===== src/rtl/uart_tx_queue.sv =====
// Byte FIFO plus transmit sequencer that feeds the UART transmitter one byte per TxDone.
// Optional TxDone watchdog is compiled in when TXQ_WDOG_EN is defined.
module uart_tx_queue #(
  parameter int unsigned DEPTH       = 16,
  parameter int unsigned AW          = 4,
  parameter int unsigned GAP_CYCLES  = 0,
  parameter int unsigned WDOG_CYCLES = 65535
) (
  input  logic          clk_i,
  input  logic          rst_ni,
  input  logic          clear_i,
  input  logic [7:0]    wrData_i,
  input  logic          wrEn_i,
  output logic          full_o,
  output logic          empty_o,
  output logic [AW:0]   count_o,
  output logic          overflow_o,
  output logic          busy_o,
  output logic [7:0]    txData_o,
  output logic          txEn_o,
  input  logic          txDone_i,
  output logic          wdogErr_o
);

  // One timer serves both GAP and the SEND watchdog; the two states never overlap.
  localparam int unsigned MaxWait = (GAP_CYCLES > WDOG_CYCLES) ? GAP_CYCLES : WDOG_CYCLES;
  localparam int unsigned TmW     = (MaxWait < 2) ? 1 : $clog2(MaxWait);
  localparam logic [TmW-1:0] GapLast  = TmW'((GAP_CYCLES > 0) ? GAP_CYCLES - 1 : 0);
  localparam logic [AW:0]    DepthCnt = (AW + 1)'(DEPTH);

  typedef enum logic [1:0] {IDLE, LOAD, SEND, GAP} state_e;

  state_e         state_q, state_d;
  logic [7:0]     mem_q [DEPTH];
  logic [AW-1:0]  wrPtr_q, wrPtr_d, rdPtr_q, rdPtr_d;
  logic [AW:0]    count_q, count_d;
  logic           full_q, full_d, empty_q, empty_d;
  logic           overflow_q, overflow_d;
  logic [7:0]     txData_q, txData_d;
  logic           txEn_q, txEn_d;
  logic           txDone_q;
  logic [TmW-1:0] timer_q, timer_d;
  logic           doneRise, wrAccept, pop, wdogExpire;

  assign wrAccept = wrEn_i & ~full_q & ~clear_i;
  assign pop      = (state_q == LOAD) & ~clear_i;
  assign doneRise = txDone_i & ~txDone_q;

`ifdef TXQ_WDOG_EN
  localparam logic [TmW-1:0] WdogLast = TmW'(WDOG_CYCLES - 1);
  logic wdogErr_q;

  assign wdogExpire = (state_q == SEND) & ~doneRise & (timer_q == WdogLast);

  always_ff @(posedge clk_i or negedge rst_ni) begin
    if (!rst_ni)         wdogErr_q <= 1'b0;
    else if (clear_i)    wdogErr_q <= 1'b0;
    else if (wdogExpire) wdogErr_q <= 1'b1;
  end

  assign wdogErr_o = wdogErr_q;
`else
  assign wdogExpire = 1'b0;
  assign wdogErr_o  = 1'b0;
`endif

  always_ff @(posedge clk_i or negedge rst_ni) begin
    if (!rst_ni) begin
      state_q <= IDLE;
      timer_q <= '0;
    end else begin
      state_q <= state_d;
      timer_q <= timer_d;
    end
  end

  // IDLE also looks at the write being accepted now, so a lone byte sees TxEn two cycles after WrEn.
  always_comb begin
    state_d = state_q;
    case (state_q)
      IDLE:    if (!empty_q || wrAccept) state_d = LOAD;
      LOAD:    state_d = SEND;
      SEND: begin
        if (doneRise)        state_d = (GAP_CYCLES > 0) ? GAP : IDLE;
        else if (wdogExpire) state_d = IDLE;
      end
      GAP:     if (timer_q == GapLast) state_d = IDLE;
      default: state_d = IDLE;
    endcase
    if (clear_i) state_d = IDLE;
    timer_d = (state_d != state_q) ? '0 : timer_q + TmW'(1);
  end

  always_comb begin
    busy_o = (state_q != IDLE);
  end

  always_comb begin
    wrPtr_d    = wrPtr_q;
    rdPtr_d    = rdPtr_q;
    count_d    = count_q;
    overflow_d = overflow_q;
    txData_d   = txData_q;
    txEn_d     = pop;
    if (wrAccept) wrPtr_d = wrPtr_q + AW'(1);
    if (pop) begin
      rdPtr_d  = rdPtr_q + AW'(1);
      txData_d = mem_q[rdPtr_q];
    end
    if (wrAccept && !pop)      count_d = count_q + (AW + 1)'(1);
    else if (!wrAccept && pop) count_d = count_q - (AW + 1)'(1);
    if (wrEn_i && full_q) overflow_d = 1'b1;
    if (clear_i) begin
      wrPtr_d    = '0;
      rdPtr_d    = '0;
      count_d    = '0;
      overflow_d = 1'b0;
      txEn_d     = 1'b0;
    end
    full_d  = (count_d == DepthCnt);
    empty_d = (count_d == '0);
  end

  always_ff @(posedge clk_i or negedge rst_ni) begin
    if (!rst_ni) begin
      wrPtr_q    <= '0;
      rdPtr_q    <= '0;
      count_q    <= '0;
      full_q     <= 1'b0;
      empty_q    <= 1'b1;
      overflow_q <= 1'b0;
      txData_q   <= 8'h00;
      txEn_q     <= 1'b0;
      txDone_q   <= 1'b0;
    end else begin
      wrPtr_q    <= wrPtr_d;
      rdPtr_q    <= rdPtr_d;
      count_q    <= count_d;
      full_q     <= full_d;
      empty_q    <= empty_d;
      overflow_q <= overflow_d;
      txData_q   <= txData_d;
      txEn_q     <= txEn_d;
      txDone_q   <= txDone_i;
    end
  end

  // Storage carries no reset; stale contents are never read past the pointers.
  always_ff @(posedge clk_i) begin
    if (wrAccept) mem_q[wrPtr_q] <= wrData_i;
  end

  assign full_o     = full_q;
  assign empty_o    = empty_q;
  assign count_o    = count_q;
  assign overflow_o = overflow_q;
  assign txData_o   = txData_q;
  assign txEn_o     = txEn_q;

endmodule


===== config.mk =====
export PLATFORM = asap7
export DESIGN_NAME = uart_tx_queue
export DESIGN_NICKNAME = d
export VERILOG_FILES = /design/src/rtl/uart_tx_queue.sv
export SDC_FILE = /design/constraint.sdc
export NUM_CORES = 1
export LEC_CHECK = 0
export BUFFER_PORTS_ARGS = -buffer_cell BUFx2_ASAP7_75t_R
export CAP_MARGIN = 20
export CORE_ASPECT_RATIO = 0.5
export CORE_MARGIN = 1.5
export CORE_UTILIZATION = 32
export CORNER = WC
export CTS_BUF_LIST = BUFx8_ASAP7_75t_R
export DETAILED_ROUTE_END_ITERATION = 16
export SYNTH_ARGS = -nofsm -noshare
export SYNTH_HDL_FRONTEND = slang
export SYNTH_SLANG_ARGS = --single-unit

===== constraint.sdc =====
# times in ps, capacitances in fF
create_clock -name clk_i -period 490 [get_ports clk_i]
set_clock_uncertainty 10 [all_clocks]
set_input_delay 49 -clock clk_i [delete_from_list [all_inputs] [get_ports clk_i]]
set_output_delay 49 -clock clk_i [all_outputs]
set_load 5 [all_outputs]

# After elaboration in Yosys (flattened, before gate mapping)

Memory sizes are Yosys's and may differ from the RTL's. A register that Yosys moved wholly into a read port is not among the register bits.
Cells that the tools add are included.

Add/sub/neg operators: 5
Multiply operators: 0
Divide/modulo/power cells: 0
Order comparisons: 0
Equal/unequal tests: 5
Shift operators: 0
Multiplexer cells: 18
Bitwise gates (word level): 7
Reductions and logical operators: 15

Operator list:

| kind                    | count |
|---|---|
| $add A16 B1 Y16 const B | 1 |
| $logic_not A16 Y1       | 1 |
| $mux W16                | 1 |
| $mux W4                 | 4 |
| $mux W5                 | 3 |
| $add A4 B1 Y4 const B   | 2 |
| $mux W2                 | 4 |
| $pmux W2 S4             | 1 |
| $reduce_bool A2 Y1      | 4 |
| $add A5 B1 Y5 const B   | 1 |
| $eq A5 B5 Y1 const B    | 1 |
| $logic_not A5 Y1        | 1 |
| $mux W1                 | 5 |
| $sub A5 B1 Y5 const B   | 1 |
| $and A1 B1 Y1           | 4 |
| $eq A2 B2 Y1 const B    | 2 |
| $logic_not A1 Y1        | 4 |
| $logic_and A1 B1 Y1     | 3 |
| $not A1 Y1              | 3 |
| $eq A2 B1 Y1 const B    | 1 |
| $logic_not A2 Y1        | 1 |
| $ne A2 B2 Y1            | 1 |
| $logic_or A1 B1 Y1      | 1 |

Flip-flop bits (word level): 36
Bits in latches: 0
RAM bits: 128
Memory bits (read-only): 0
Logic and storage cells: 61
Memories kept: 1

Memories:

| name  | words | bits a word | read ports | clocked after memory_dff | wr ports | RTL line | source |
|---|---|---|---|---|---|---|---|
| mem_q | 16    | 8           | 1          | 1                        | 1        | 34       | `logic [7:0] mem_q [DEPTH];` |

# Logic depth before layout (Yosys ltp)

Gate-level depths: netlist of the first run.

Depth in word-level cells: 9
Mapped depth: 8
Depth with buffers taken out: 7

# Least setup slack after synthesis of the first run

OpenSTA, ideal clock, no wires.

Kind: flip-flop to flip-flop
Start: reg timer_q[0]
End: reg timer_q[15]
Library setup time: 33.3 ps
Arrival: 490.0 ps
Data required time: 446.7 ps
Slack: -43.3 ps
Stages on the path, launching flop included: 7
Clock period less this slack: 533.3 ps
Cells stage by stage: DFFASRHQNx1 > OR4x1 > OR4x1 > OR4x1 > OR3x1 > XOR2x2 > AND2x4

Longest elaborated chain between the ends: 6
Elaborated cells on any way between the ends: 7
Classes of those cells: add/sub: 1; eq/ne: 1; mux: 4; reduce/logical: 1

Ends and longest elaborated chain:

| item                   | RTL line | source |
|---|---|---|
| from (decl)            | 42       | `logic [TmW-1:0] timer_q, timer_d;` |
| from (signal assigned) | 73       | `timer_q <= timer_d;` |
| $logic_not A16 Y1      | 87       | `GAP: if (timer_q == GapLast) state_d = IDLE;` |
| $mux W2                | 87       |  |
| $pmux W2 S4            | 80       | `case (state_q)` |
| $mux W2                | 90       | `if (clear_i) state_d = IDLE;` |
| $ne A2 B2 Y1           | 91       | `timer_d = (state_d != state_q) ? '0 : timer_q + TmW'(1);` |
| $mux W16 *             | 91       |  |
| via timer_d[15]        | 42       |  |

Mark *: on every way through the listed nets, which the timed path passes. The rest lies on a longest branch.
A chain may end at the register's enable or synchronous reset.

# Worst setup path in the final report of the first run

Start: reg timer_q[7]
End: reg timer_q[14]

The elaborated chain is that of the path after synthesis.

==> results.cfg, run 1 <==
[run_status]
run_status = complete, no violations

[clock_network]
numCtsBuffers = 17
cts_resized = 0
cts-root-buf = BUFx8
path_clk_slew_ps = 26
clock_latency_ps = 96
cts_buffer_depth = 2
cts_htree_levels = 4
cts_tree = done
clock-sinks = 172

[drt]
drt_iter0_drc = 169
ant_nets = 0
dr_total_vias = 7569
drtPass1Iterations = 4
finalWirelength_um = 2390
wl_per_cell_um = 2.33
m3_length_um = 1110
drc = 0
wl_m2_um = 1060
via_per_inst = 7.36
m4_length_um = 181

[place]
pre_cts_slack_ps = 21.7
gp_congestion = 0.561
portBuffers = 30
hpwlAfterDp_um = 1670

[setup_path]
worst_r2r_endpoint = timer_q[14]$_DFF_PN0_
rr_startpoint = timer_q[7]$_DFF_PN0_
cp_max_fo = 3
worstSetupPathType = register to register
cp-start-kind = register
endpoint_kind = register
critPathRequiredTime_ps = 542
r2r_slack_ps = 23
reg2regPathDepth = 7
critPathArrivalTime_ps = 519

[logic_synthesis]
yosysSeqAreaShare_pct = 47.8
synth_top_area_cell = DFFHQNx1
ys_top_cells_by_area = DFFHQNx1 33%, DFFASRHQNx1 15%, AO21x1 8.8%
ys_types = 28
yosysWarnings = 1
yosys_register_bits = 172
synth_most_common_cell = DFFHQNx1
avgSynthCellArea_sq_um = 0.139
synth_commonest_cells = 128 x DFFHQNx1, 114 x AO21x1, 83 x NOR2x1
synthCells = 811
ys_async_sr_fraction_pct = 25.6
netlist.area_leader.share_pct = 33.1
synth_ff_type = DFFHQNx1
syn_area_sq_um = 113

[floorplanning]
io_pins = 32
die_h_um = 16.3
row_count = 48
initial_core_util_pct = 32.9
die-area_sq_um = 481
coreArea_sq_um = 344
die_width_um = 29.6

[sta]
drv_slew = 0
maxSlewHeadroom_pct = 31.5
fin_ws_ps = 23.3
finalWorstPathRequiredPeriod_ps = 467
grt_setup_unrepaired = false
fmax_ghz = 2.14
hold_viol = 0
period_share_pct = 95.3
tightestPinTransition_ps = 219
setup_tns_ps = 0
setup_viol = 0

[run]
maxCapViolCount = 0

[power]
p_leak_nw = 1490
power_density_nw_per_um2 = 6870
vdd_drop_max_mv = 2.01
power.total_w = 0.000856

[finish]
multi_input_area_sq_um = 52.9
num-fill-cells = 1639
antenna_cells = 0
layout-drive-gt1-share_pct = 28.1
nets = 907
seq_area_sq_um = 54.0
synthToLayoutAreaGrowth_pct = 10.4

[global_route]
grt_max_degree = 31
grt_pass1_vias = 6839
grt_pass1_wl_um = 3710
gr-total-overflow = 0
track_usage_pct = 6.15

[worst_hold_path]
min_path_type = input port to async pin
==> placed cells by master, fill, tap and decap left out, drive strengths merged, types with 2 or more instances in the layout <==
cell	Yosys	final
AND3	38	38
NAND2	74	74
OA211	13	13
OR2	16	16
AOI21	5	5
XOR2	2	2
OAI21	3	3
AO22	2	2
OR4	8	8
BUF	61	101
AOI211	4	4
AO222	4	4
TIEHI	1	44
AO221	29	29
OA21	64	64
AO32	6	6
INV	34	46
AND2	33	33
DFFASRHQN	44	44
XNOR2	10	10
NOR2	83	83
AND4	10	10
DFFHQN	128	128
AO21	114	114
OR3	23	23
==> kinds of logic (layout without fill, tap and decap cells) <==
logic type	after synthesis	after routing	synth area share, %
AO/OA/AOI/OAI	244	244	22.6
XOR/XNOR	12	12	1.70
buffers and inverters	95	148	5.26
flip-flops	172	172	47.8
other	2	45	0.0775
AND/OR/NAND/NOR	286	286	22.5
==> where the power goes <==
group          switching [W]  internal, W  leakage, nW
logic               0.000113     0.000102          902
registers          0.0000309     0.000372          510
clock network       0.000123     0.000113         80.6
==> critical path, cell delays in order (launching register included) <==
cell         delay (ps)
DFFASRHQNx1          97
OR4x1                69
OR4x1                65
OR4x1                59
BUFx2                38
OR2x2                40
NAND2x1              17
AND3x1               40
==> per-layer routing <==
layer  up-vias  global-route usage (%)  share of wire [%]
M6           0                       0                  0
M2        4270                    15.3                 44
M4          42                    2.01                7.6
M1        2911                       -                  -
M7           -                       0                  0
M3         346                    11.4                 46
M5           0                    1.28                1.8
==> sequential cells by signal, indices dropped and copies added, names as in the netlist <==
register and flops:
txDone_q 1, timer_q 16, txData_o 8, rdPtr_q 4, full_o 1, wrPtr_q 4, empty_o 1, overflow_o 1
state_q 2, txEn_o 1, mem_q 128, count_o 5
==> metrics by stage <==
step	std cells	util [%]	hold slack [ps]	instance area (sq um)
2_1_floorplan	854	-	-3.84	115
3_3_place_gp	990	34.8	50.1	120
3_5_place_dp	990	34.8	50.6	120
4_1_cts	1026	36.2	1.07	124
5_1_grt	1028	36.3	5.25	125
6_report	1028	36.3	4.19	125
==> repair_timing <==
| item | 4_1_cts | 5_1_grt |
|---|---|---|
| endpoints found under the setup margin | 0 | 1 |
| setup buffers | 0 | 1 |
| hold buffers | 4 | 1 |
| endpoints found under the hold margin | 29 | 1 |
==> worst max-delay path by stage <==
stage	endpoint	startpoint	slack, ps
4_1_cts	timer_q[14]$_DFF_PN0_	timer_q[5]$_DFF_PN0_	17
3_3_place_gp	timer_q[14]$_DFF_PN0_	timer_q[4]$_DFF_PN0_	28
3_5_place_dp	timer_q[14]$_DFF_PN0_	timer_q[5]$_DFF_PN0_	22
6_report	timer_q[14]$_DFF_PN0_	timer_q[7]$_DFF_PN0_	23
2_1_floorplan	timer_q[15]$_DFF_PN0_	timer_q[0]$_DFF_PN0_	-35
5_1_grt	timer_q[14]$_DFF_PN0_	timer_q[1]$_DFF_PN0_	3
==> area by class of cell <==
class / count / area share, %
multi-input cells: 542 / 42.4
tie cells: 45 / 1.58
flip-flops and latches: 172 / 43.3
clock inverters: 13 / 1.08
clock buffers: 19 / 2.67
repair buffers: 82 / 4.90
well taps: 121 / 2.83
inverters: 34 / 1.19
No activity file was read; power rests on OpenSTA's default activity.
==> inputs of run 2 (changes only) <==
CELL_PAD_IN_SITES_DETAIL_PLACEMENT = 0   (was default)
CELL_PAD_IN_SITES_GLOBAL_PLACEMENT = 2   (was default)
PLACE_DENSITY_LB_ADDON = 0.1   (was default)
SETUP_SLACK_MARGIN = 30.0   (was default)
clock period = 390 ps   (was 490 ps; I/O delays follow)
==> results.cfg, run 2 (synthesized netlist as in run 1, its figures left out) <==
[finish]
layout-drive-gt1-share_pct = 43.5
final_cell_mix = 128 x DFFHQNx1, 114 x AO21x1, 86 x BUFx2
largest_register_ffs = 128
top_register = mem_q
mostFrequentLayoutCell = DFFHQNx1
synthToLayoutAreaGrowth_pct = 24.8
nets = 997
antenna_cells = 0

[drt]
ant_nets = 0
drtPass1Iterations = 4
drc = 0
dr_total_vias = 8015
finalWirelength_um = 2840
drt_iter0_drc = 193
wl_per_cell_um = 2.54
via_per_inst = 7.17

[floorplanning]
io_pins = 32
die-area_sq_um = 481
die_width_um = 29.6
coreArea_sq_um = 344
initial_core_util_pct = 32.9
row_count = 48
die_h_um = 16.3

[setup_path]
cp-start-kind = register
cp_max_fo = 2
critPathRequiredTime_ps = 443
critPathArrivalTime_ps = 515
worstSetupPathType = register to register
endpoint_kind = register

[global_route]
track_usage_pct = 7.09
grt_pass1_vias = 7188
gr-total-overflow = 0
grt_pass1_wl_um = 4140
grt_max_degree = 24

[sta]
grt_setup_unrepaired = true
fmax_ghz = 2.17
tightestPinTransition_ps = 176
setup_tns_ps = -2091
maxSlewHeadroom_pct = 45.0
finalWorstPathRequiredPeriod_ps = 461
setup_viol = 138
hold_viol = 0
drv_slew = 0
holdWs_ps = 5.52
fin_ws_ps = -71.1
period_share_pct = 118

[power]
vdd_drop_max_mv = 2.72
power_density_nw_per_um2 = 8170
p_leak_nw = 1930

[clock_network]
cts_tree = done
cts_htree_levels = 4
cts-root-buf = BUFx8
clock-sinks = 172
numCtsBuffers = 17
path_clk_slew_ps = 25
clock_latency_ps = 94
cts_buffer_depth = 2

[place]
gp_congestion = 0.543
hpwlAfterDp_um = 1860
portBuffers = 30

[run_status]
violations = setup timing
run_status = finished, violations left

[worst_hold_path]
min_path_type = input port to async pin

[run]
maxCapViolCount = 0
==> run 2: cell count changes in the layout (fill, tap and decap cells not counted), sizes merged <==
cell / previous run / this run
OR2: 16 / 18
CKINVDC: 1 / 0
BUF: 101 / 189
INV: 46 / 47
==> run 2: report_power, final <==
| group | internal [W] | switching (W) | total (W) |
|---|---|---|---|
| Sequential | 0.000467 | 0.0000422 | 0.000510 |
| Clock | 0.000139 | 0.000151 | 0.000290 |
| Combinational | 0.000186 | 0.000164 | 0.000351 |
==> run 2: final timing paths <==
path	startpoint	to	slack [ps]	depth (start not counted)
min in group clk_i	wrData_i[4]	mem_q[2][4]$_DFFE_PP_	7	2
max	timer_q[1]$_DFF_PN0_	timer_q[15]$_DFF_PN0_	-71	6
min	rst_ni	count_o[0]$_DFF_PN0_	6	4
max in group asynchronous	rst_ni	txData_o[5]$_DFFE_PN0P_	292	4
min reg2reg	txData_o[7]$_DFFE_PN0P_	txData_o[7]$_DFFE_PN0P_	72	1
max reg2reg	timer_q[1]$_DFF_PN0_	timer_q[15]$_DFF_PN0_	-71	6
==> run 2: layout make-up <==
cell class | count | area (sq um)
multi-input cells | 544 | 58.9
clock inverters | 13 | 0.933
tie cells | 45 | 1.97
clock buffers | 19 | 3.32
flip-flops and latches | 172 | 54.0
inverters | 34 | 1.63
well taps | 121 | 3.53
fillers | 1737 | 203
repair buffers | 170 | 16.7
==> run 2: per-stage QoR <==
stage,utilization [%],std cells,area [sq um],setup slack (ps),total power (W)
floorplan,-,854,121,-134,0.000752
global placement,37.2,1051,128,-88.4,0.000825
detailed placement,37.2,1051,128,-90.4,0.000826
CTS,40.0,1111,138,-71.7,0.00115
global route,41.0,1118,141,-81.3,0.00119
finish,41.0,1118,141,-71.1,0.00115
==> run 2: worst max-delay path, cell delays in order (launching register included) <==
cell	delay, ps
DFFASRHQNx1	95
OR4x1	68
OR4x1	65
OR4x1	61
OR3x1	52
XOR2x2	53
AND2x4	26
==> run 2: routing by layer <==
metal / track usage, % / wire (um) / up-vias
M4: 1.89 / 152 / 43
M6: 0 / 0 / 0
M1: - / - / 3092
M2: 18.4 / 1360 / 4617
M7: 0 / 0 / -
M5: 1.51 / 46 / 0
M3: 12.8 / 1280 / 263
==> run 2: what timing repair did <==
action	4_1_cts	5_1_grt
setup buffers	16	4
resized for setup	79	55
endpoints found under the setup margin	165	167
endpoints found under the hold margin	8	0
pin swaps	30	11
cloned	6	3
hold buffers	7	0
==> inputs of run 3 (changes only) <==
SKIP_CTS_REPAIR_TIMING = 1   (was default)
==> results.cfg, run 3 (synthesized netlist as in run 1, its figures left out) <==
[run_status]
run_status = finished, violations left
violations = setup timing

[place]
gp_congestion = 0.543
placed_cell_area_sq_um = 128
portBuffers = 30
hpwlAfterDp_um = 1860
placedCellCount = 1051

[finish]
multi_input_area_sq_um = 58.5
final_cell_mix = 128 x DFFHQNx1, 114 x AO21x1, 91 x BUFx2
mostFrequentLayoutCell = DFFHQNx1
layout-drive-gt1-share_pct = 42.6
instances_no_fill = 1117
nets = 996
antenna_cells = 0
synthToLayoutAreaGrowth_pct = 24.0
stdcell_area_sq_um = 140
top_register = mem_q
num-fill-cells = 1745
largest_register_ffs = 128
seq_area_sq_um = 54.0

[floorplanning]
coreArea_sq_um = 344
die_h_um = 16.3
die-area_sq_um = 481
die_width_um = 29.6
initial_core_util_pct = 32.9
io_pins = 32
row_count = 48

[setup_path]
endpoint_kind = register
cp-start-kind = register
cp_max_fo = 4
critPathArrivalTime_ps = 529
critPathRequiredTime_ps = 444
crit_start = timer_q[4]$_DFF_PN0_
rr_startpoint = timer_q[4]$_DFF_PN0_
worstSetupPathType = register to register

[clock_network]
numCtsBuffers = 17
clock_latency_ps = 94
cts_buffer_depth = 2
cts-root-buf = BUFx8
cts_htree_levels = 4
clock-sinks = 172
path_clk_slew_ps = 25
cts_tree = done

[global_route]
grt_max_degree = 24
grt_pass1_wl_um = 3960
gr-total-overflow = 0
grt_pass1_vias = 6917
track_usage_pct = 6.77

[power]
p_leak_nw = 1910
power_density_nw_per_um2 = 8160
vdd_drop_max_mv = 2.61

[worst_hold_path]
min_path_type = input port to async pin

[drt]
drtPass1Iterations = 4
ant_nets = 0
finalWirelength_um = 2850
wl_per_cell_um = 2.55
drc = 0
drt_iter0_drc = 169
dr_total_vias = 8099
via_per_inst = 7.25

[sta]
grt_setup_unrepaired = true
maxSlewHeadroom_pct = 44.5
period_share_pct = 122
finalWorstPathRequiredPeriod_ps = 475
fin_ws_ps = -85.1
hold_viol = 0
setup_viol = 127
tightestPinTransition_ps = 178
fmax_ghz = 2.10
drv_slew = 0

[run]
maxCapViolCount = 0
run 3: area by class of cell:
class	count	share of cell area, %
clock buffer	19	2.37
clock inverter	13	0.666
inverter	34	1.17
multi-input combinational	544	41.7
sequential	172	38.6
tap	121	2.52
tie	45	1.41
timing repair buffer	169	11.6
run 3: report_power, final:
part / switching [W] / internal (W)
clock: 0.000152 / 0.000139
sequential: 0.0000419 / 0.000467
combinational: 0.000162 / 0.000179
total: 0.000356 / 0.000785
run 3: final timing paths:
kind	end	slack, ps	cells past startpoint
setup / recovery	timer_q[15]$_DFF_PN0_	-85	6
hold / removal	count_o[0]$_DFF_PN0_	6	4
setup reg to reg	timer_q[15]$_DFF_PN0_	-85	6
hold reg to reg	txData_o[7]$_DFFE_PN0P_	72	1
max in group asynchronous	timer_q[1]$_DFF_PN0_	293	4
min in group clk_i	mem_q[2][4]$_DFFE_PP_	8	2
run 3: per-stage QoR:
stage	setup TNS, ps	hold slack (ps)	setup WS [ps]	power (W)	util (%)
6_report	-1759	5.78	-85.1	0.00114	40.8
4_1_cts	-1766	-76.5	-95.9	0.00111	38.5
3_3_place_gp	-1201	31.4	-88.4	0.000825	37.2
3_5_place_dp	-1319	31.2	-90.4	0.000826	37.2
5_1_grt	-3458	1.33	-97.2	0.00118	40.8
2_1_floorplan	-1142	-13.8	-134	0.000752	-
run 3: critical path, stage by stage (launching register included):
cell,delay (ps)
DFFASRHQNx1,93
OR4x1,72
OR4x1,74
OR4x1,64
OR3x1,52
XOR2x2,53
AND2x4,26
run 3: routing by layer:
layer	routed length [um]	track usage [%]	vias up
M1	-	-	3090
M5	40	1.41	0
M2	1380	17.5	4691
M6	0	0	0
M4	149	1.94	36
M3	1280	12.2	282
M7	0	0	-
